$ cat config.mk
export PLATFORM = asap7
export DESIGN_NAME = addr_dec_req_issuer
export DESIGN_NICKNAME = d
export VERILOG_FILES = /design/src/rtl/addr_dec_req_pkg.sv /design/src/rtl/addr_dec_req_fifo.sv /design/src/rtl/addr_dec_req_issuer.sv
export SDC_FILE = /design/constraint.sdc
export NUM_CORES = 1
export LEC_CHECK = 0
export ABC_AREA = 1
export BUFFER_PORTS_ARGS = -buffer_cell BUFx4_ASAP7_75t_R
export CAP_MARGIN = 20
export CORE_MARGIN = 1
export CORE_UTILIZATION = 30
export CORNER = WC
export DETAILED_ROUTE_END_ITERATION = 6
export PLACE_DENSITY_LB_ADDON = 0.08
export REMOVE_ABC_BUFFERS = 1
export SLEW_MARGIN = 20
export SYNTH_ARGS = -nofsm -noshare
export SYNTH_HDL_FRONTEND = slang
export SYNTH_SLANG_ARGS = --single-unit
export TNS_END_PERCENT = 10
$ cat constraint.sdc
# times in ps, capacitances in fF
create_clock -name clock -period 890 [get_ports clock]
set_clock_uncertainty 15 [all_clocks]
set_input_delay 89 -clock clock [delete_from_list [all_inputs] [get_ports clock]]
set_output_delay 89 -clock clock [all_outputs]
set_load 1 [all_outputs]
$ cat src/rtl/addr_dec_req_pkg.sv
// addr_dec_req_pkg: shared request type, widths and op-ID constants for the
// address-decoder request issuer.
package addr_dec_req_pkg;

    localparam int unsigned ADDR_W  = 8;
    localparam int unsigned DATA_W  = 8;
    localparam int unsigned ID_W    = 8;
    localparam int unsigned NUM_IDS = 1 << ID_W;

    localparam logic [ID_W-1:0] OP_ID_NONE  = 8'h00;
    localparam logic [ID_W-1:0] OP_ID_FIRST = 8'h01;
    localparam logic [ID_W-1:0] OP_ID_LAST  = 8'hFF;

    // One buffered host request
    typedef struct packed {
        logic              wr_rd;
        logic [ADDR_W-1:0] addr;
        logic [DATA_W-1:0] data;
    } req_t;

    // ID sequence skips OP_ID_NONE: ... 254, 255, 1, 2 ...
    function automatic logic [ID_W-1:0] next_op_id(input logic [ID_W-1:0] id);
        return (id == OP_ID_LAST) ? OP_ID_FIRST : id + ID_W'(1);
    endfunction

endpackage

$ cat src/rtl/addr_dec_req_fifo.sv
// addr_dec_req_fifo: synchronous FIFO of req_t with pointer-derived
// full/empty flags. Pushes while full and pops while empty are ignored.
module addr_dec_req_fifo
    import addr_dec_req_pkg::*;
#(
    parameter int unsigned DEPTH = 8
)
(
    input  logic clock,
    input  logic rst_n,
    input  logic push,
    input  req_t push_req,
    input  logic pop,
    output req_t head,
    output logic full,
    output logic empty
);

    localparam int unsigned AW = $clog2(DEPTH);
    localparam int unsigned PW = AW + 1;

    req_t          mem [DEPTH];
    logic [PW-1:0] wr_ptr;
    logic [PW-1:0] rd_ptr;
    logic          do_push;
    logic          do_pop;

    assign do_push = push && !full;
    assign do_pop  = pop && !empty;

    // Extra pointer MSB distinguishes full from empty when the indices match
    assign empty = (wr_ptr == rd_ptr);
    assign full  = (wr_ptr[AW] != rd_ptr[AW]) && (wr_ptr[AW-1:0] == rd_ptr[AW-1:0]);
    assign head  = mem[rd_ptr[AW-1:0]];

    // Pointer update
    always_ff @(posedge clock) begin
        if (!rst_n) begin
            wr_ptr <= '0;
            rd_ptr <= '0;
        end else begin
            if (do_push) wr_ptr <= wr_ptr + PW'(1);
            if (do_pop)  rd_ptr <= rd_ptr + PW'(1);
        end
    end

    // Storage write; contents need no reset since empty masks them
    always_ff @(posedge clock) begin
        if (do_push) mem[wr_ptr[AW-1:0]] <= push_req;
    end

endmodule

$ cat src/rtl/addr_dec_req_issuer.sv
// addr_dec_req_issuer: buffers host requests, tags each with a non-zero op ID,
// issues them to the address decoder and turns decoder completions into
// one-cycle host completion pulses.
// Optional build macro ADDR_DEC_REQ_TIMEOUT_EN adds a 16-bit age counter and
// a sticky timeout_err output.
module addr_dec_req_issuer
    import addr_dec_req_pkg::*;
#(
    parameter int unsigned DEPTH           = 8,
    parameter int unsigned MAX_OUTSTANDING = 16
)
(
    input  logic              clock,
    input  logic              rst_n,
    input  logic              push_valid,
    output logic              push_ready,
    input  logic              push_wr_rd,
    input  logic [ADDR_W-1:0] push_addr,
    input  logic [DATA_W-1:0] push_data,
    output logic              enable_in,
    output logic              valid_in,
    output logic              wr_rd_op,
    output logic [ADDR_W-1:0] addr_in,
    output logic [ID_W-1:0]   op_id_in,
    output logic [DATA_W-1:0] wr_data_in,
    input  logic              ready_out,
    input  logic [ID_W-1:0]   done_op_id,
    input  logic [DATA_W-1:0] rd_data_out,
    output logic              cpl_valid,
    output logic [ID_W-1:0]   cpl_op_id,
    output logic              cpl_wr_rd,
    output logic [DATA_W-1:0] cpl_rd_data,
    output logic              cpl_err,
    output logic [ID_W-1:0]   outstanding
`ifdef ADDR_DEC_REQ_TIMEOUT_EN
    ,
    output logic              timeout_err
`endif
);

    logic               ready_q;
    logic [ID_W-1:0]    next_id;
    logic [NUM_IDS-1:0] busy;
    logic [NUM_IDS-1:0] is_wr;

    req_t               push_req;
    req_t               head;
    logic               fifo_full;
    logic               fifo_empty;

    logic               stall;
    logic               issue;
    logic               done_nz;
    logic               cpl_hit;
    logic               cpl_miss;

    assign push_req = '{wr_rd: push_wr_rd, addr: push_addr, data: push_data};

    addr_dec_req_fifo #(
        .DEPTH (DEPTH)
    ) u_fifo (
        .clock    (clock),
        .rst_n    (rst_n),
        .push     (push_valid && push_ready),
        .push_req (push_req),
        .pop      (issue),
        .head     (head),
        .full     (fifo_full),
        .empty    (fifo_empty)
    );

    // Held low through reset so the host sees no space until the block is live
    always_ff @(posedge clock) begin
        if (!rst_n) ready_q <= 1'b0;
        else        ready_q <= 1'b1;
    end

    assign push_ready = ready_q && !fifo_full;
    assign enable_in  = ready_q;

    // Issue is a pure function of registered state; stall can only rise on an issue
    assign stall    = (outstanding == ID_W'(MAX_OUTSTANDING)) || busy[next_id];
    assign valid_in = !fifo_empty && !stall;
    assign issue    = valid_in && ready_out;

    // Request bus is zeroed when idle so stale FIFO contents never leak out
    assign wr_rd_op   = valid_in ? head.wr_rd : 1'b0;
    assign addr_in    = valid_in ? head.addr  : '0;
    assign wr_data_in = valid_in ? head.data  : '0;
    assign op_id_in   = valid_in ? next_id    : OP_ID_NONE;

    // A completion for an ID not currently in flight (including the one being
    // issued this very cycle) is an error rather than a completion
    assign done_nz  = (done_op_id != OP_ID_NONE);
    assign cpl_hit  = done_nz && busy[done_op_id];
    assign cpl_miss = done_nz && !busy[done_op_id];

    // Scoreboard: in-flight bitmap, ID allocator and outstanding count
    always_ff @(posedge clock) begin
        if (!rst_n) begin
            next_id     <= OP_ID_FIRST;
            busy        <= '0;
            outstanding <= '0;
        end else begin
            if (issue) begin
                busy[next_id] <= 1'b1;
                next_id       <= next_op_id(next_id);
            end
            if (cpl_hit) begin
                busy[done_op_id] <= 1'b0;
            end
            case ({issue, cpl_hit})
                2'b10:   outstanding <= outstanding + ID_W'(1);
                2'b01:   outstanding <= outstanding - ID_W'(1);
                default: outstanding <= outstanding;
            endcase
        end
    end

    // Request type per in-flight ID; only read while the busy bit is set
    always_ff @(posedge clock) begin
        if (issue) is_wr[next_id] <= head.wr_rd;
    end

    // Completion pulse and sticky unknown-ID error
    always_ff @(posedge clock) begin
        if (!rst_n) begin
            cpl_valid   <= 1'b0;
            cpl_op_id   <= OP_ID_NONE;
            cpl_wr_rd   <= 1'b0;
            cpl_rd_data <= '0;
            cpl_err     <= 1'b0;
        end else begin
            cpl_valid   <= cpl_hit;
            cpl_op_id   <= cpl_hit ? done_op_id : OP_ID_NONE;
            cpl_wr_rd   <= cpl_hit && is_wr[done_op_id];
            cpl_rd_data <= (cpl_hit && !is_wr[done_op_id]) ? rd_data_out : '0;
            cpl_err     <= cpl_err || cpl_miss;
        end
    end

`ifdef ADDR_DEC_REQ_TIMEOUT_EN
    logic [15:0] age_q;

    // Cycles since the last completion while work is in flight; saturates
    always_ff @(posedge clock) begin
        if (!rst_n) begin
            age_q       <= '0;
            timeout_err <= 1'b0;
        end else begin
            if (cpl_hit) begin
                age_q <= '0;
            end else if ((outstanding != '0) && (age_q != 16'hFFFF)) begin
                age_q <= age_q + 16'd1;
            end
            if (age_q == 16'hFFFF) timeout_err <= 1'b1;
        end
    end
`endif

endmodule

$ cat asap7_excerpts/config.mk
# Excerpt of asap7/config.mk
# The design's config.mk overrides what is set with ?=.
export DONT_USE_CELLS          = *x1p*_ASAP7* *xp*_ASAP7*
export DONT_USE_CELLS          += SDF* ICG*
export MIN_ROUTING_LAYER       ?= M2
export MIN_CLK_ROUTING_LAYER   ?= M4
export MAX_ROUTING_LAYER       ?= M7
$ cat asap7_excerpts/tech.lef
# Excerpt of asap7/lef/asap7_tech_1x_201209.lef
LAYER M2
  TYPE ROUTING ;
  DIRECTION HORIZONTAL ;
  WIDTH 0.018 ;
  PITCH 0.045 0.036 ;
END M2
LAYER M3
  TYPE ROUTING ;
  DIRECTION VERTICAL ;
  PITCH 0.036 ;
  WIDTH 0.018 ;
END M3
LAYER M4
  TYPE ROUTING ;
  DIRECTION HORIZONTAL ;
  PITCH 0.048 ;
  WIDTH 0.024 ;
END M4
LAYER M5
  TYPE ROUTING ;
  DIRECTION VERTICAL ;
  PITCH 0.048 ;
  WIDTH 0.024 ;
END M5
LAYER M6
  TYPE ROUTING ;
  DIRECTION HORIZONTAL ;
  PITCH 0.064 ;
  WIDTH 0.032 ;
END M6
LAYER M7
  TYPE ROUTING ;
  DIRECTION VERTICAL ;
  PITCH 0.064 ;
  WIDTH 0.032 ;
  TYPE ROUTING ;
  DIRECTION VERTICAL ;
END M7
# Excerpt of asap7/lef/asap7sc7p5t_28_R_1x_220121a.lef
SITE asap7sc7p5t
  CLASS CORE ;
  SIZE 0.054 BY 0.270 ;
END asap7sc7p5t
$ cat asap7_excerpts/setRC.tcl
# Excerpt of asap7/setRC.tcl
# kohm/um and fF/um, for estimates until the routed wires are extracted.
set_layer_rc -layer M2 -resistance 4.62311E-02 -capacitance 1.84542E-01
set_layer_rc -layer M3 -resistance 3.63251E-02 -capacitance 1.53955E-01
set_layer_rc -layer M4 -resistance 2.03083E-02 -capacitance 1.89434E-01
set_layer_rc -layer M5 -resistance 1.93005E-02 -capacitance 1.71593E-01
set_layer_rc -layer M6 -resistance 1.18619E-02 -capacitance 1.76146E-01
set_layer_rc -layer M7 -resistance 1.25311E-02 -capacitance 1.47030E-01
set_wire_rc -signal -resistance 3.23151E-02 -capacitance 1.73323E-01
set_wire_rc -clock -resistance 5.13971E-02 -capacitance 1.44549E-01
$ cat asap7_excerpts/cells.lib
/* Parts of the Liberty data used for synthesis and timing (excerpt, values as in the source). It
   holds, for a selection of cell families, the type with the most instances after synthesis (run
   1). It also covers part of the worst setup path after layout (run 1). Some of that path's arcs
   have their delay table, in full. The other tables are samples, cut to their first index points.
   All files have the units and conditions of the first. Other cells, attributes and tables are
   omitted. */
/* asap7/lib/NLDM/asap7sc7p5t_AO_RVT_SS_nldm_211120.lib.gz */
library (asap7sc7p5t_AO_RVT_SS_nldm_211120) {
  delay_model : table_lookup;
  capacitive_load_unit (1,ff);
  leakage_power_unit : "1pW";
  time_unit : "1ps";
  voltage_unit : "1V";
  input_threshold_pct_fall : 50;
  input_threshold_pct_rise : 50;
  nom_temperature : 100;
  nom_voltage : 0.63;
  output_threshold_pct_fall : 50;
  output_threshold_pct_rise : 50;
  slew_lower_threshold_pct_fall : 10;
  slew_lower_threshold_pct_rise : 10;
  slew_upper_threshold_pct_fall : 90;
  slew_upper_threshold_pct_rise : 90;
  operating_conditions (PVT_0P63V_100C) {
    process : 1;
    temperature : 100;
    voltage : 0.63;
  }
  cell (AO21x1_ASAP7_75t_R) {
    area : 0.08748;
    leakage_power () {
      value : 1595.57;
    }
    pin (Y) {
      direction : output;
      function : "(A1 * A2) + (B)";
      max_capacitance : 46.08;
    }
    pin (A1) {
      direction : input;
      capacitance : 0.514506;
      rise_capacitance : 0.514506;
      fall_capacitance : 0.50706;
    }
    pin (A2) {
      direction : input;
      capacitance : 0.528252;
      rise_capacitance : 0.528014;
      fall_capacitance : 0.528252;
    }
    pin (B) {
      direction : input;
      capacitance : 0.529141;
      rise_capacitance : 0.525341;
      fall_capacitance : 0.529141;
    }
  }
}
/* asap7/lib/NLDM/asap7sc7p5t_INVBUF_RVT_SS_nldm_220122.lib.gz */
library (asap7sc7p5t_INVBUF_RVT_SS_nldm_211120) {
  lu_table_template (delay_template_7x7_x1) {
    variable_1 : input_net_transition;
    variable_2 : total_output_net_capacitance;
  }
  cell (BUFx12f_ASAP7_75t_R) {
    area : 0.26244;
    pin (Y) {
      direction : output;
      function : "A";
      max_capacitance : 368.64;
      timing () {
        related_pin : "A";
        timing_sense : positive_unate;
        timing_type : combinational;
        cell_rise (delay_template_7x7_x1) {
          index_1 ("5, 10, 20, 40, 80, 160, 320");
          index_2 ("5.76, 11.52, 23.04, 46.08, 92.16, 184.32, 368.64");
          values ( \
            "20.9181, 24.8557, 31.7963, 44.8584, 70.4563, 121.402, 223.122", \
            "22.8209, 26.7596, 33.6961, 46.7635, 72.3666, 123.319, 225.032", \
            "26.4584, 30.3715, 37.3318, 50.3473, 75.9606, 126.935, 228.668", \
            "32.95, 36.8993, 43.8158, 56.9376, 82.5666, 133.532, 235.264", \
            "42.113, 46.1799, 53.2984, 66.4738, 92.1066, 143.016, 244.75", \
            "54.9534, 59.3618, 66.6964, 79.9182, 105.558, 156.542, 258.21", \
            "72.1665, 77.2751, 85.1705, 98.586, 124.202, 175.113, 277.101" \
          );
        }
      }
    }
    pin (A) {
      direction : input;
      capacitance : 2.17579;
      rise_capacitance : 2.17579;
      fall_capacitance : 2.17482;
    }
  }
  cell (INVx1_ASAP7_75t_R) {
    area : 0.04374;
    leakage_power () {
      value : 707.158;
    }
    pin (Y) {
      direction : output;
      function : "!A";
      max_capacitance : 46.08;
    }
    pin (A) {
      direction : input;
      capacitance : 0.578766;
      rise_capacitance : 0.578766;
      fall_capacitance : 0.578112;
    }
  }
  cell (INVx8_ASAP7_75t_R) {
    area : 0.1458;
    pin (Y) {
      direction : output;
      function : "!A";
      max_capacitance : 368.64;
      timing () {
        related_pin : "A";
        timing_sense : negative_unate;
        timing_type : combinational;
        cell_fall (delay_template_7x7_x1) {
          index_1 ("5, 10, 20, 40, 80, 160, 320");
          index_2 ("5.76, 11.52, 23.04, 46.08, 92.16, 184.32, 368.64");
          values ( \
            "7.9346, 11.5248, 18.5937, 32.7038, 60.9287, 117.333, 230.154", \
            "9.7883, 13.3494, 20.4674, 34.5804, 62.7505, 119.145, 231.945", \
            "12.9791, 17.1048, 24.2183, 38.408, 66.5793, 122.88, 235.589", \
            "17.3979, 23.2407, 31.9585, 46.1348, 74.0787, 130.355, 242.945", \
            "23.4392, 31.5586, 43.724, 61.371, 89.8217, 145.14, 259.108", \
            "31.3993, 42.6772, 59.5739, 84.6216, 120.11, 177.174, 289.816", \
            "41.92, 57.8494, 81.6795, 116.326, 166.169, 237.992, 352.224" \
          );
        }
      }
    }
    pin (A) {
      direction : input;
      capacitance : 4.27389;
      rise_capacitance : 4.27376;
      fall_capacitance : 4.27389;
    }
  }
}
/* asap7/lib/NLDM/asap7sc7p5t_SEQ_RVT_SS_nldm_220123.lib */
library (asap7sc7p5t_SEQ_RVT_SS_nldm_220123) {
  power_lut_template (passive_power_template_7x1) {
    variable_1 : input_transition_time;
  }
  cell (DFFHQNx1_ASAP7_75t_R) {
    area : 0.2916;
    leakage_power () {
      value : 3148.24;
    }
    pin (QN) {
      direction : output;
      function : "IQN";
      max_capacitance : 46.08;
    }
    pin (CLK) {
      direction : input;
      capacitance : 0.446638;
      rise_capacitance : 0.446567;
      fall_capacitance : 0.446638;
      internal_power () {
        when : "(!D * !QN)";
        fall_power (passive_power_template_7x1) {
          index_1 ("5, 10");
          values ( \
            "0.451302, 0.449199" \
          );
        }
      }
    }
    pin (D) {
      direction : input;
      capacitance : 0.524726;
      rise_capacitance : 0.524726;
      fall_capacitance : 0.518657;
    }
    ff (IQN,IQNN) {
      clocked_on : "CLK";
      next_state : "!D";
    }
  }
}
/* asap7/lib/NLDM/asap7sc7p5t_SIMPLE_RVT_SS_nldm_211120.lib.gz */
library (asap7sc7p5t_SIMPLE_RVT_SS_nldm_211120) {
  power_lut_template (power_template_7x7_x1) {
    variable_1 : input_transition_time;
    variable_2 : total_output_net_capacitance;
  }
  cell (NOR2x1_ASAP7_75t_R) {
    area : 0.08748;
    leakage_power () {
      value : 1352.53;
    }
    pin (Y) {
      direction : output;
      function : "(!A * !B)";
      max_capacitance : 46.08;
      internal_power () {
        related_pin : "B";
        rise_power (power_template_7x7_x1) {
          index_1 ("5, 10");
          index_2 ("0.72, 1.44, 2.88");
          values ( \
            "0.179063, 0.181669, 0.1831", \
            "0.174262, 0.177388, 0.180003" \
          );
        }
      }
    }
    pin (A) {
      direction : input;
      capacitance : 0.940205;
      rise_capacitance : 0.913092;
      fall_capacitance : 0.940205;
    }
    pin (B) {
      direction : input;
      capacitance : 0.955654;
      rise_capacitance : 0.955654;
      fall_capacitance : 0.953931;
    }
  }
}
The excerpt's cells in the synthesized netlist (run 1).
Cells by type: NOR2x1 (count 795, area 69.547 um2); DFFHQNx1 (count 695, area 202.662 um2); INVx1 (count 519, area 22.701 um2); AO21x1 (count 503, area 44.002 um2); BUFx12f (count 5, area 1.312 um2); other types (38) (count 2151, area 236.575 um2); total (count 4668, area 576.799 um2).

Slew, load and delay along the final worst setup path (run 1). With extracted wires. A load is pins plus wire; the timer also models wire resistance, so a delay can differ from the table's value at that load.

Path kind: register -> output. Launch clock arrival: 132.2 ps.

Arc by arc: DFFHQNx3 (timing arc CLK to QN, edges rise to fall, input wire delay 0.0 ps, input transition 23.2 ps, load capacitance 2.42 fF, cell delay 113.2 ps); BUFx6f (timing arc A to Y, edges fall to fall, input wire delay 0.2 ps, input transition 49.5 ps, load capacitance 10.62 fF, cell delay 45.6 ps); BUFx4f (timing arc A to Y, edges fall to fall, input wire delay 1.8 ps, input transition 28.2 ps, load capacitance 3.94 fF, cell delay 35.9 ps); NOR2x1 (timing arc A to Y, edges fall to rise, input wire delay 0.3 ps, input transition 17.8 ps, load capacitance 2.07 fF, cell delay 26.4 ps); BUFx6f (timing arc A to Y, edges rise to rise, input wire delay 0.4 ps, input transition 41.9 ps, load capacitance 16.17 fF, cell delay 45.3 ps); AOI22x1 (timing arc A1 to Y, edges rise to fall, input wire delay 8.8 ps, input transition 55.1 ps, load capacitance 0.68 fF, cell delay 20.5 ps); AO21x1 (timing arc A1 to Y, edges fall to fall, input wire delay 0.1 ps, input transition 29.4 ps, load capacitance 1.00 fF, cell delay 38.6 ps); NAND2x1 (timing arc A to Y, edges fall to rise, input wire delay 0.1 ps, input transition 19.5 ps, load capacitance 3.01 fF, cell delay 34.9 ps); OAI21x1 (timing arc A2 to Y, edges rise to fall, input wire delay 1.0 ps, input transition 54.3 ps, load capacitance 1.07 fF, cell delay 23.0 ps); NAND2x1 (timing arc B to Y, edges fall to rise, input wire delay 0.1 ps, input transition 30.6 ps, load capacitance 1.13 fF, cell delay 23.6 ps); OAI21x1 (timing arc A1 to Y, edges rise to fall, input wire delay 0.1 ps, input transition 29.1 ps, load capacitance 3.56 fF, cell delay 29.3 ps); NAND3x2 (timing arc B to Y, edges fall to rise, input wire delay 0.9 ps, input transition 49.7 ps, load capacitance 2.82 fF, cell delay 38.2 ps); BUFx12f (timing arc A to Y, edges rise to rise, input wire delay 0.2 ps, input transition 45.5 ps, load capacitance 8.31 fF, cell delay 34.9 ps); INVx8 (timing arc A to Y, edges rise to fall, input wire delay 3.8 ps, input transition 22.3 ps, load capacitance 5.84 fF, cell delay 13.2 ps); BUFx12f (timing arc A to Y, edges fall to fall, input wire delay 0.3 ps, input transition 13.8 ps, load capacitance 8.29 fF, cell delay 26.5 ps); OA211x2 (timing arc C to Y, edges fall to fall, input wire delay 6.3 ps, input transition 25.7 ps, load capacitance 1.24 fF, cell delay 61.5 ps); BUFx6f (timing arc A to Y, edges fall to fall, input wire delay 0.1 ps, input transition 24.9 ps, load capacitance 1.16 fF, cell delay 28.4 ps).

Arrival: 795.7 ps. Required time: 786.0 ps. Path slack: -9.7 ps.

==> results of run 1 <==
cell families after synthesis:
kind of cell / count (synthesis) / share of synthesized area, %
compound gates: 1515 / 31.5
simple gates: 1463 / 22.5
buf+inv: 978 / 10.4
flops: 695 / 35.1
xor+xnor: 16 / 0.447
fa+ha+maj: 1 / 0.0354
stage by stage:
| stage | power [uW] | worst slack, ps | std cells |
|---|---|---|---|
| global route | 1940 | -38.4 | 5108 |
| CTS | 1900 | -14.5 | 5097 |
| finish | 1890 | -9.70 | 5108 |
| detailed placement | 1140 | -24.0 | 4958 |
| global placement | 1140 | -29.5 | 4954 |
| floorplan | 1010 | -1912 | 4225 |
layer usage:
metal,GRT usage (%),vias to the layer above,routed length [um]
M1,-,15415,-
M2,28.0,25055,8960
M3,22.5,1895,9730
M4,1.99,200,1190
M5,1.51,2,340
M6,0,2,0
M7,0.0498,-,10
registers in the layout (all words and copies together), names as in the netlist, named ones only:
register	flops
cpl_rd_data	8
cpl_err	1
u_fifo.mem	136
u_fifo.wr_ptr	4
cpl_wr_rd	1
enable_in	1
busy	256
outstanding	8
u_fifo.rd_ptr	4
cpl_valid	1
next_id	8
cpl_op_id	8
is_wr	256
worst reg2reg max path, stage delays in order (launching register included):
cell and delay [ps]:
DFFHQNx3 113, BUFx6f 46, INVx8 31, BUFx12f 47, NOR2x1 31, OAI21x1 26, AOI21x1 22, NOR2x1 30
AOI21x1 24, NOR2x1 39, AOI21x1 27, NOR2x1 36, NAND3x2 26, BUFx2 45, OAI21x1 57, BUFx2 50
XOR2x2 44, INVx1 31, AOI21x1 24, NAND2x1 23, NAND2x1 21, AND2x2 37, NOR2x2 15
power by group:
group          internal (uW)  switching [uW]
Clock                    452             295
Combinational            124             223
Sequential               772            20.6
area by class of cell:
| cell class | instances | area (sq um) | share of cell area, % |
|---|---|---|---|
| Clock buffer | 68 | 22.5 | 3.63 |
| Clock inverter | 13 | 2.52 | 0.406 |
| Inverter | 535 | 24.3 | 3.91 |
| Multi-Input combinational cell | 2995 | 316 | 51.0 |
| Sequential cell | 695 | 203 | 32.7 |
| Tap cell | 406 | 11.8 | 1.91 |
| Timing Repair Buffer | 396 | 40.3 | 6.49 |
worst paths after layout:
kind                                                    end  depth (start not counted)
worst max-delay path                          wr_data_in[5]                         16
worst min-delay path                cpl_op_id[7]$_SDFF_PN0_                          2
worst max register to register  outstanding[7]$_SDFFE_PN0P_                         22
worst min register to register          busy[49]$_SDFF_PN0_                          1
what timing repair did:
action / 4_1_cts / 5_1_grt
pin swaps: 31 / 16
gates resized for setup: 111 / 60
setup buffers: 12 / 9
setup endpoints to repair: 130 / 453
hold endpoints to repair: 149 / 0
hold buffers: 41 / 0
gates cloned: 5 / 2
layout by cell type, fill, tap and decap left out, drive strengths merged, types with 113 or more instances in the layout:
master / netlist / layout
OA211: 113 / 113
DFFHQN: 695 / 695
NAND2: 504 / 504
BUF: 443 / 464
AOI221: 152 / 152
AO21: 503 / 503
OAI21: 217 / 217
AOI21: 202 / 202
NOR2: 804 / 804
INV: 535 / 545
==> metrics, run 1 <==
status=complete, but fails checks; failing checks=setup timing; Leakage=8.10 uW; hold crit path type=input port to flop; sequential element share of the synthesized area=35.1%; clock-pin slew on the worst setup and hold paths=about 23 ps; Syn. warnings=1; utilization after layout=32.4%; unrepaired setup endpoints after global routing=true; final setup TNS=-90.9 ps; routed vias/inst=8.33; quantity of I/O buffers inserted on ports=~90; die width=approximately 46 um; Max IR drop VDD=~1.4 mV; ratio of cells with drive above 1 in the final layout=17.1%; vias post-DR=42569; r2r setup slk=-2 ps; Final GP Congestion=around 0.60; number of synthesized register bits=approximately 700; CP cell instances=BUFx6f -> BUFx4f -> NOR2x1 -> BUFx6f -> AOI22x1 -> AO21x1 -> NAND2x1 -> OAI21x1 -> NAND2x1 -> OAI21x1 -> NAND3x2 -> BUFx12f -> INVx8 -> BUFx12f -> OA211x2 -> BUFx6f; drc violations=0; CP bufs+invs=7; synthesized instance count=around 4700; CP Max Fanout=11; Worst Hold Margin=10.4 ps; post-synthesis cell area=577 sq um; Initial Utilization=30.1%; Clock Latency Late Sink=138 ps; Final WS setup=-9.70 ps; Worst Path Required=786 ps; worst-margin pin slew=255 ps; htree depth=2; Routed Antenna Nets=0; CP max stage delay=roughly 110 ps; Clock Tree Root=BUFx16f; # IOs=approximately 90; top_reg_cell synth=DFFHQNx1; TritonCTS buffer count=45; Tcrit/Tclk final=101%; CP max stage cell=DFFHQNx3; hold path start=done_op_id[7]; vias in the first global route=35779; HPWL after DPL=13.8 mm; average size of a mapped cell=0.124 sq um; fillers=9080; Total GRT Usage=11.2%; Core Area=1920 sq um; top cell type's share of synthesized area=35.1%; Cell Area, Placed=slightly below 600 sq um; routed length per instance=3.96 um; most common cell in the netlist=NOR2x1; Finish-stage setup viols=17; largest net degree at the start of global routing=64; synth unique cells=43; drt total wl=20.2 mm; ranking of synthesized cells by area=DFFHQNx1 35%, NOR2x1 12%, AO21x1 7.6%, NAND2x1 7.5%, AOI221x1 5.4%; Die Y=45.8 um; cell mode on critical path=BUFx6f; crit-path leading delay family=buffers and inverters; Initial DRT Pass Iterations=5; Row Count=162; gr ovfl total=0; final worst path period need=900 ps; Area Growth Syn to Fin=7.59%; Critical Path Start=next_id[0]$_SDFFE_PN1P_; Cell Pwr Density=between 3000 and 4000 nW/um^2; final instance area=621 sq um; final hold violation count=0; fmax=1.11 GHz; CTS sink cnt=around 700; CP Launch Type=flop; Clock Path Buffers=3; top cells by instance count after synthesis=795 x NOR2x1, 695 x DFFHQNx1, 519 x INVx1; Relative slew margins=20.4%; final net count=about 4700; RR Startpoint=next_id[0]$_SDFFE_PN1P_; CTS tree=done; Async SR Flop Fraction=0%; Slew Limit Fails=0; Die Area=2100 sq um; n_diodes=0; max-cap viol count=0; detailed router's first-iteration violation count=between 700 and 800; Critical Path Sink Type=primary output; first-pass GRT wire length=27.2 mm; crit path kind=flop to primary output; post-synth top area cell=DFFHQNx1; critical path arrival=796 ps
(Power assumes the default switching activity.)
==> run 2: changes to the inputs <==
Settings changed: CORE_UTILIZATION 30 to 25, PLACE_DENSITY_LB_ADDON 0.08 to not set.
==> run 2 against run 1 <==
Critical path type unchanged. The run still ends with setup timing unresolved. Power fell by 0.32%. Largest cell class unchanged. Count of clock-buffer cells in the layout fell by 5. First-iteration DRC count rose by 5.6%.
==> metrics, run 2 (synthesis gave the netlist of run 1 again) <==
largest net degree at the start of global routing=57; fillers=a little under 10000; fmax=1.12 GHz; TritonCTS buffer count=43; CP max stage cell=DFFHQNx3; Net Switching=about 530 uW; ratio of cells with drive above 1 in the final layout=~16%; M4 routed WL=1.97 mm; r2r worst-path depth=20; Cells on Worst Hold Path=2; Worst Path Required=roughly 800 ps; Seq pwr share=42.0%; WL M2=about 6.4 mm; CP cell instances=BUFx10 -> OAI21x1 -> AOI21x1 -> NOR2x1 -> AOI21x1 -> NOR2x1 -> AOI21x1 -> NOR2x1 -> NAND3x2 -> BUFx6f -> INVx4 -> OA211x2 -> BUFx4; Clock Path Buffers=3; Max IR drop VDD=2.91 mV; unrepaired setup endpoints after global routing=true; status=complete, but fails checks; htree depth=2; clock-pin slew on the worst setup and hold paths=between 20 and 25 ps; Area Growth Syn to Fin=7.02%; final instance area=between 600 and 700 sq um; gr ovfl total=0; WP depth=13; detailed router's first-iteration violation count=approximately 780; Row Count=177; combinational share of power=between 15 and 20%; Final WS setup=-6.79 ps; final net count=4656; hold crit path type=input port to flop; Final GP Congestion=0.630; switching share of power=~28%; worst-margin pin slew=262 ps; routed vias/inst=about 8.4; max-cap viol count=0; drt total wl=17.4 mm; Clock Latency Late Sink=129 ps; first-pass GRT wire length=24.1 mm; Cell Pwr Density=3060 nW/um^2; Initial DRT Pass Iterations=5; M3 WL post-DR=8.56 mm; routed length per instance=3.42 um; Slew Limit Fails=0; Die Y=50.0 um; CP bufs+invs=4; failing checks=setup timing; CTS sink cnt=695; drc violations=0; Die Area=2500 sq um; Cell Area, Placed=582 sq um; most common cell after layout, fill and taps aside=NOR2x1; Clk pwr share=between 40 and 50%; Finish-stage setup viols=7; # IOs=92; Initial Utilization=25.1%; vias in the first global route=36038; commonest non-fill, non-tap cells in the layout=781 x NOR2x1, 690 x DFFHQNx1, 512 x INVx1, 502 x AO21x1, 492 x NAND2x1; die width=50.0 um; CP Max Fanout=41; Tcrit/Tclk final=101%; CP Launch Type=flop; Core Area=roughly 2300 sq um; n_diodes=0; Total GRT Usage=7.98%; final setup TNS=-38.6 ps; Internal=around 1400 uW; critical path arrival=793 ps; Relative slew margins=18.1%; Leakage=roughly 8 uW; quantity of I/O buffers inserted on ports=91; Final Non-Filler Cells=5095; Worst Hold Margin=8.93 ps; CTS tree=done; final hold violation count=0; CP max stage delay=between 100 and 150 ps; final worst path period need=roughly 900 ps; Routed Antenna Nets=0; Clock Tree Root=BUFx16f; crit-path leading delay family=compound AO/OA/AOI/OAI gates; Critical Path Sink Type=primary output; crit path kind=flop to primary output; pre-CTS setup slack=-11.1 ps; Cell Count Post-Placement=4957; vias post-DR=42864; HPWL after DPL=approximately 12 mm
[run 2: area by class of cell]
type	count	area (sq um)	share of cell area, %
inverter	535	24.3	3.94
clock buffer	63	23.0	3.72
clock inverter	16	3.81	0.616
multi-input combinational	2995	315	51.0
timing repair inverter	1	0.0875	0.0142
sequential	695	203	32.9
timing repair buffer	347	35.5	5.75
tap	443	12.9	2.09
[run 2: per-stage QoR]
stage	util (%)	power, uW
after CTS	26.7	1870
after global placement	25.3	1120
after floorplan	-	1010
final	26.9	1890
after detailed placement	25.4	1130
after global routing	26.9	1920
[run 2: metal layers]
| layer | GRT usage (%) | vias to the layer above | share of wire [%] |
|---|---|---|---|
| M7 | 0.104 | - | 0.15 |
| M6 | 0 | 4 | 0.040 |
| M5 | 1.46 | 12 | 2.8 |
| M4 | 2.20 | 273 | 11 |
| M3 | 16.6 | 2997 | 49 |
| M2 | 18.4 | 24263 | 37 |
| M1 | - | 15315 | - |
[run 2: power by group through the flow]
stage,Combinational [uW],Sequential [uW],Clock [uW]
CTS,320,794,760
detailed placement,307,818,0
global route,346,795,782
floorplan,180,831,0
global placement,307,818,0
finish,336,794,758
[run 2: what timing repair did]
item,CTS,global route
pin swaps,3,12
hold endpoints to repair,122,0
resized for setup,33,54
endpoints found under the setup margin,40,73
gates cloned,0,6
setup buffers,13,6
hold buffers,28,0
[run 2: path summary, 6_finish.rpt]
path                           startpoint                          end  slack [ps]
setup / recovery  next_id[1]$_SDFFE_PN0P_                   addr_in[2]          -7
hold reg to reg        busy[7]$_SDFF_PN0_           busy[7]$_SDFF_PN0_          74
hold / removal              done_op_id[5]      cpl_op_id[5]$_SDFF_PN0_           9
setup reg to reg  next_id[0]$_SDFFE_PN1P_  outstanding[4]$_SDFFE_PN0P_           2
==> run 3: changes to the inputs <==
Settings changed: ABC_AREA 1 to not set, HOLD_SLACK_MARGIN set to 5.0.
==> run 3 against run 2 <==
The flow still finishes with violations (setup timing). Sequential power rose by 0.9%. Flip-flop and latch count did not move. Maximum frequency fell by 5.3%. Non-clock buffer count rose by 109. Worst hold slack improved by 5.3 ps. Via count rose by 7.9%. Synthesized cell count rose by 3.4%. Die area rose by 0.92%. Setup slack got worse by 50 ps. Global-route usage rose by 0.43 points. Critical path type unchanged. Cell count rose by 2.5%.
==> metrics, run 3 <==
status=complete, but fails checks; failing checks=setup timing; Cell Count Post-Placement=5093; Compound-Gate Fraction of Synth Area=a little over a quarter; fmax=around 1.1 GHz; most common cell after layout, fill and taps aside=DFFHQNx1; Core Area=2320 sq um; grt M2 use=between 10% and 20%; unrepaired setup endpoints after global routing=true; largest net degree at the start of global routing=97; top_reg_cell synth=DFFHQNx1; worst-margin pin slew=roughly 250 ps; post-synth top area cell=DFFHQNx1; adder-cell share of the synthesized area=less than 1%; htree depth=2; ratio of cells with drive above 1 in the final layout=roughly 32%; max-cap viol count=0; M3 global-route usage=between 10% and 20%; CP Launch Type=flop; final hold violation count=0; quantity of I/O buffers inserted on ports=91; Initial DRT Pass Iterations=5; average size of a mapped cell=between 0.1 and 0.15 sq um; Clock Tree Root=BUFx16f; final net count=4782; M3 WL post-DR=8.53 mm; # IOs=92; M4 usage=3.41%; TritonCTS buffer count=40; Initial Utilization=25.1%; critical path arrival=843 ps; first-pass GRT wire length=25.8 mm; clock-pin slew on the worst setup and hold paths=about 26 ps; M4 routed WL=2.78 mm; Clock Path Buffers=3; synth unique cells=44; die width=50.3 um; Relative slew margins=21.4%; detailed router's first-iteration violation count=1390; CP Max Fanout=8; hold crit path type=input port to flop; WL M2=~6.8 mm; HPWL after DPL=12.8 mm; Final WS setup=-57.0 ps; sequential element share of the synthesized area=34.8%; Area Growth Syn to Fin=6.83%; Clock Latency Late Sink=127 ps; Final Non-Filler Cells=roughly 5200; routed vias/inst=about 8.9; top cell type's share of synthesized area=34.8%; Cell Pwr Density=3230 nW/um^2; drt total wl=roughly 19 mm; main combinational cell family by area after synthesis=compound AO/OA/AOI/OAI gates; n_diodes=0; synthesized instance count=4828; top cells by instance count after synthesis=695 x DFFHQNx1, 672 x NAND2x1, 568 x OA211x2; Simple-Gate Fraction of Synth Area=26.5%; Leakage=8.50 uW; number of synthesized register bits=695; Die Y=50.3 um; drc violations=0; vias in the first global route=around 39000; Async SR Flop Fraction=0%; final setup TNS=-1950 ps; vias post-DR=46266; Total GRT Usage=8.41%; post-synthesis cell area=between 500 and 600 sq um; gr ovfl total=0; Routed Antenna Nets=0; Finish-stage setup viols=94; Die Area=2530 sq um; Top Usage Layer GRT=M2; Row Count=between 150 and 200; Tcrit/Tclk final=106%; ranking of synthesized cells by area=DFFHQNx1 35%, OA211x2 11%, NAND2x1 10%, BUFx2 5.6%, NOR2x1 4.6%; Slew Limit Fails=0; Max IR drop VDD=2.58 mV; Worst Path Required=between 700 and 800 ps; CTS tree=done; Syn. warnings=1; xor and xnor area share after synthesis=0.386%; Final GP Congestion=approximately 0.63; routed length per instance=3.57 um; Critical Path Sink Type=primary output; crit path kind=flop to primary output; commonest non-fill, non-tap cells in the layout=691 x DFFHQNx1, 671 x NAND2x1, 568 x OA211x2, 454 x INVx1, 308 x NOR2x1; most common cell in the netlist=DFFHQNx1; final worst path period need=947 ps; CTS sink cnt=approximately 700
[run 3: cell types whose count changed in the layout (fill, tap and decap cells not counted), moves of 92 or more]
cell,previous run,this run
OA21x2,63,253
OA211x2,113,568
OR3x1,28,259
NAND2x1,492,671
AOI21x1,202,37
AO21x1,502,216
AOI221x1,152,19
NOR2x1,781,308
AND3x1,85,177
AND4x1,5,102
[run 3: layout make-up]
type,instances,area (sq um)
fill,9880,1700
multi-input combinational,3083,314
sequential,695,203
timing repair buffer,456,49.2
inverter,468,20.8
clock buffer,61,20.0
tap,446,13.0
clock inverter,11,1.91
[run 3: path summary, 6_finish.rpt]
kind                            from                         to  slack, ps  cells past startpoint
max          next_id[1]$_SDFFE_PN0P_              wr_data_in[6]        -57                     13
min                   rd_data_out[0]  cpl_rd_data[0]$_SDFF_PN0_         14                      3
max reg2reg  next_id[1]$_SDFFE_PN0P_        busy[37]$_SDFF_PN0_        -26                     17
min reg2reg      is_wr[48]$_DFFE_PP_        is_wr[48]$_DFFE_PP_         61                      1
[run 3: power breakdown]
group | internal [uW] | switching [uW] | leakage, uW
Combinational | 231 | 293 | 6.05
Clock | 399 | 282 | 0.468
Sequential | 774 | 24.7 | 1.98
[run 3: through the flow]
stage	setup WS (ps)	hold WS, ps	total power (uW)	util (%)	instance area (sq um)
2_1_floorplan	-1760	58.0	1190	-	535
3_3_place_gp	-8.70	60.8	1300	25.4	588
3_5_place_dp	-10.3	61.3	1300	25.4	588
4_1_cts	-56.2	5.05	2000	26.7	618
5_1_grt	-66.6	6.22	2050	26.8	622
6_report	-57.0	14.2	2010	26.8	622
[run 3: timing repair]
action | 4_1_cts | 5_1_grt
pin swaps | 30 | 14
endpoints found under the setup margin | 49 | 255
gates cloned | 7 | 0
endpoints found under the hold margin | 136 | 2
resized for setup | 117 | 25
hold buffers | 26 | 2
setup buffers | 7 | 2
[run 3: cell families (layout without fill, tap and decap cells)]
| kind of cell | count (synthesis) | after routing |
|---|---|---|
| AO/OA/AOI/OAI | 1349 | 1349 |
| XOR/XNOR | 14 | 14 |
| adder cells (fa/ha/maj) | 1 | 1 |
| buffers and inverters | 1050 | 996 |
| flip-flops | 695 | 695 |
| AND/OR/NAND/NOR | 1719 | 1719 |
[run 3: worst max-delay path, cell delays in order (launching register included)]
cell and delay, ps:
DFFHQNx3 141, BUFx12f 48, BUFx12f 34, OA211x2 47
OR3x1 55, OA211x2 62, AND4x1 31, OR3x1 63
BUFx3 46, NOR3x2 24, AND2x4 44, BUFx6f 36
AND3x1 42, BUFx4f 28
[run 3: routing by layer]
metal / part of all wire, % / vias to the layer above
M7: 0 / -
M2: 36 / 25745
M1: - / 16339
M4: 15 / 333
M3: 46 / 3847
M6: 0 / 0
M5: 2.8 / 2
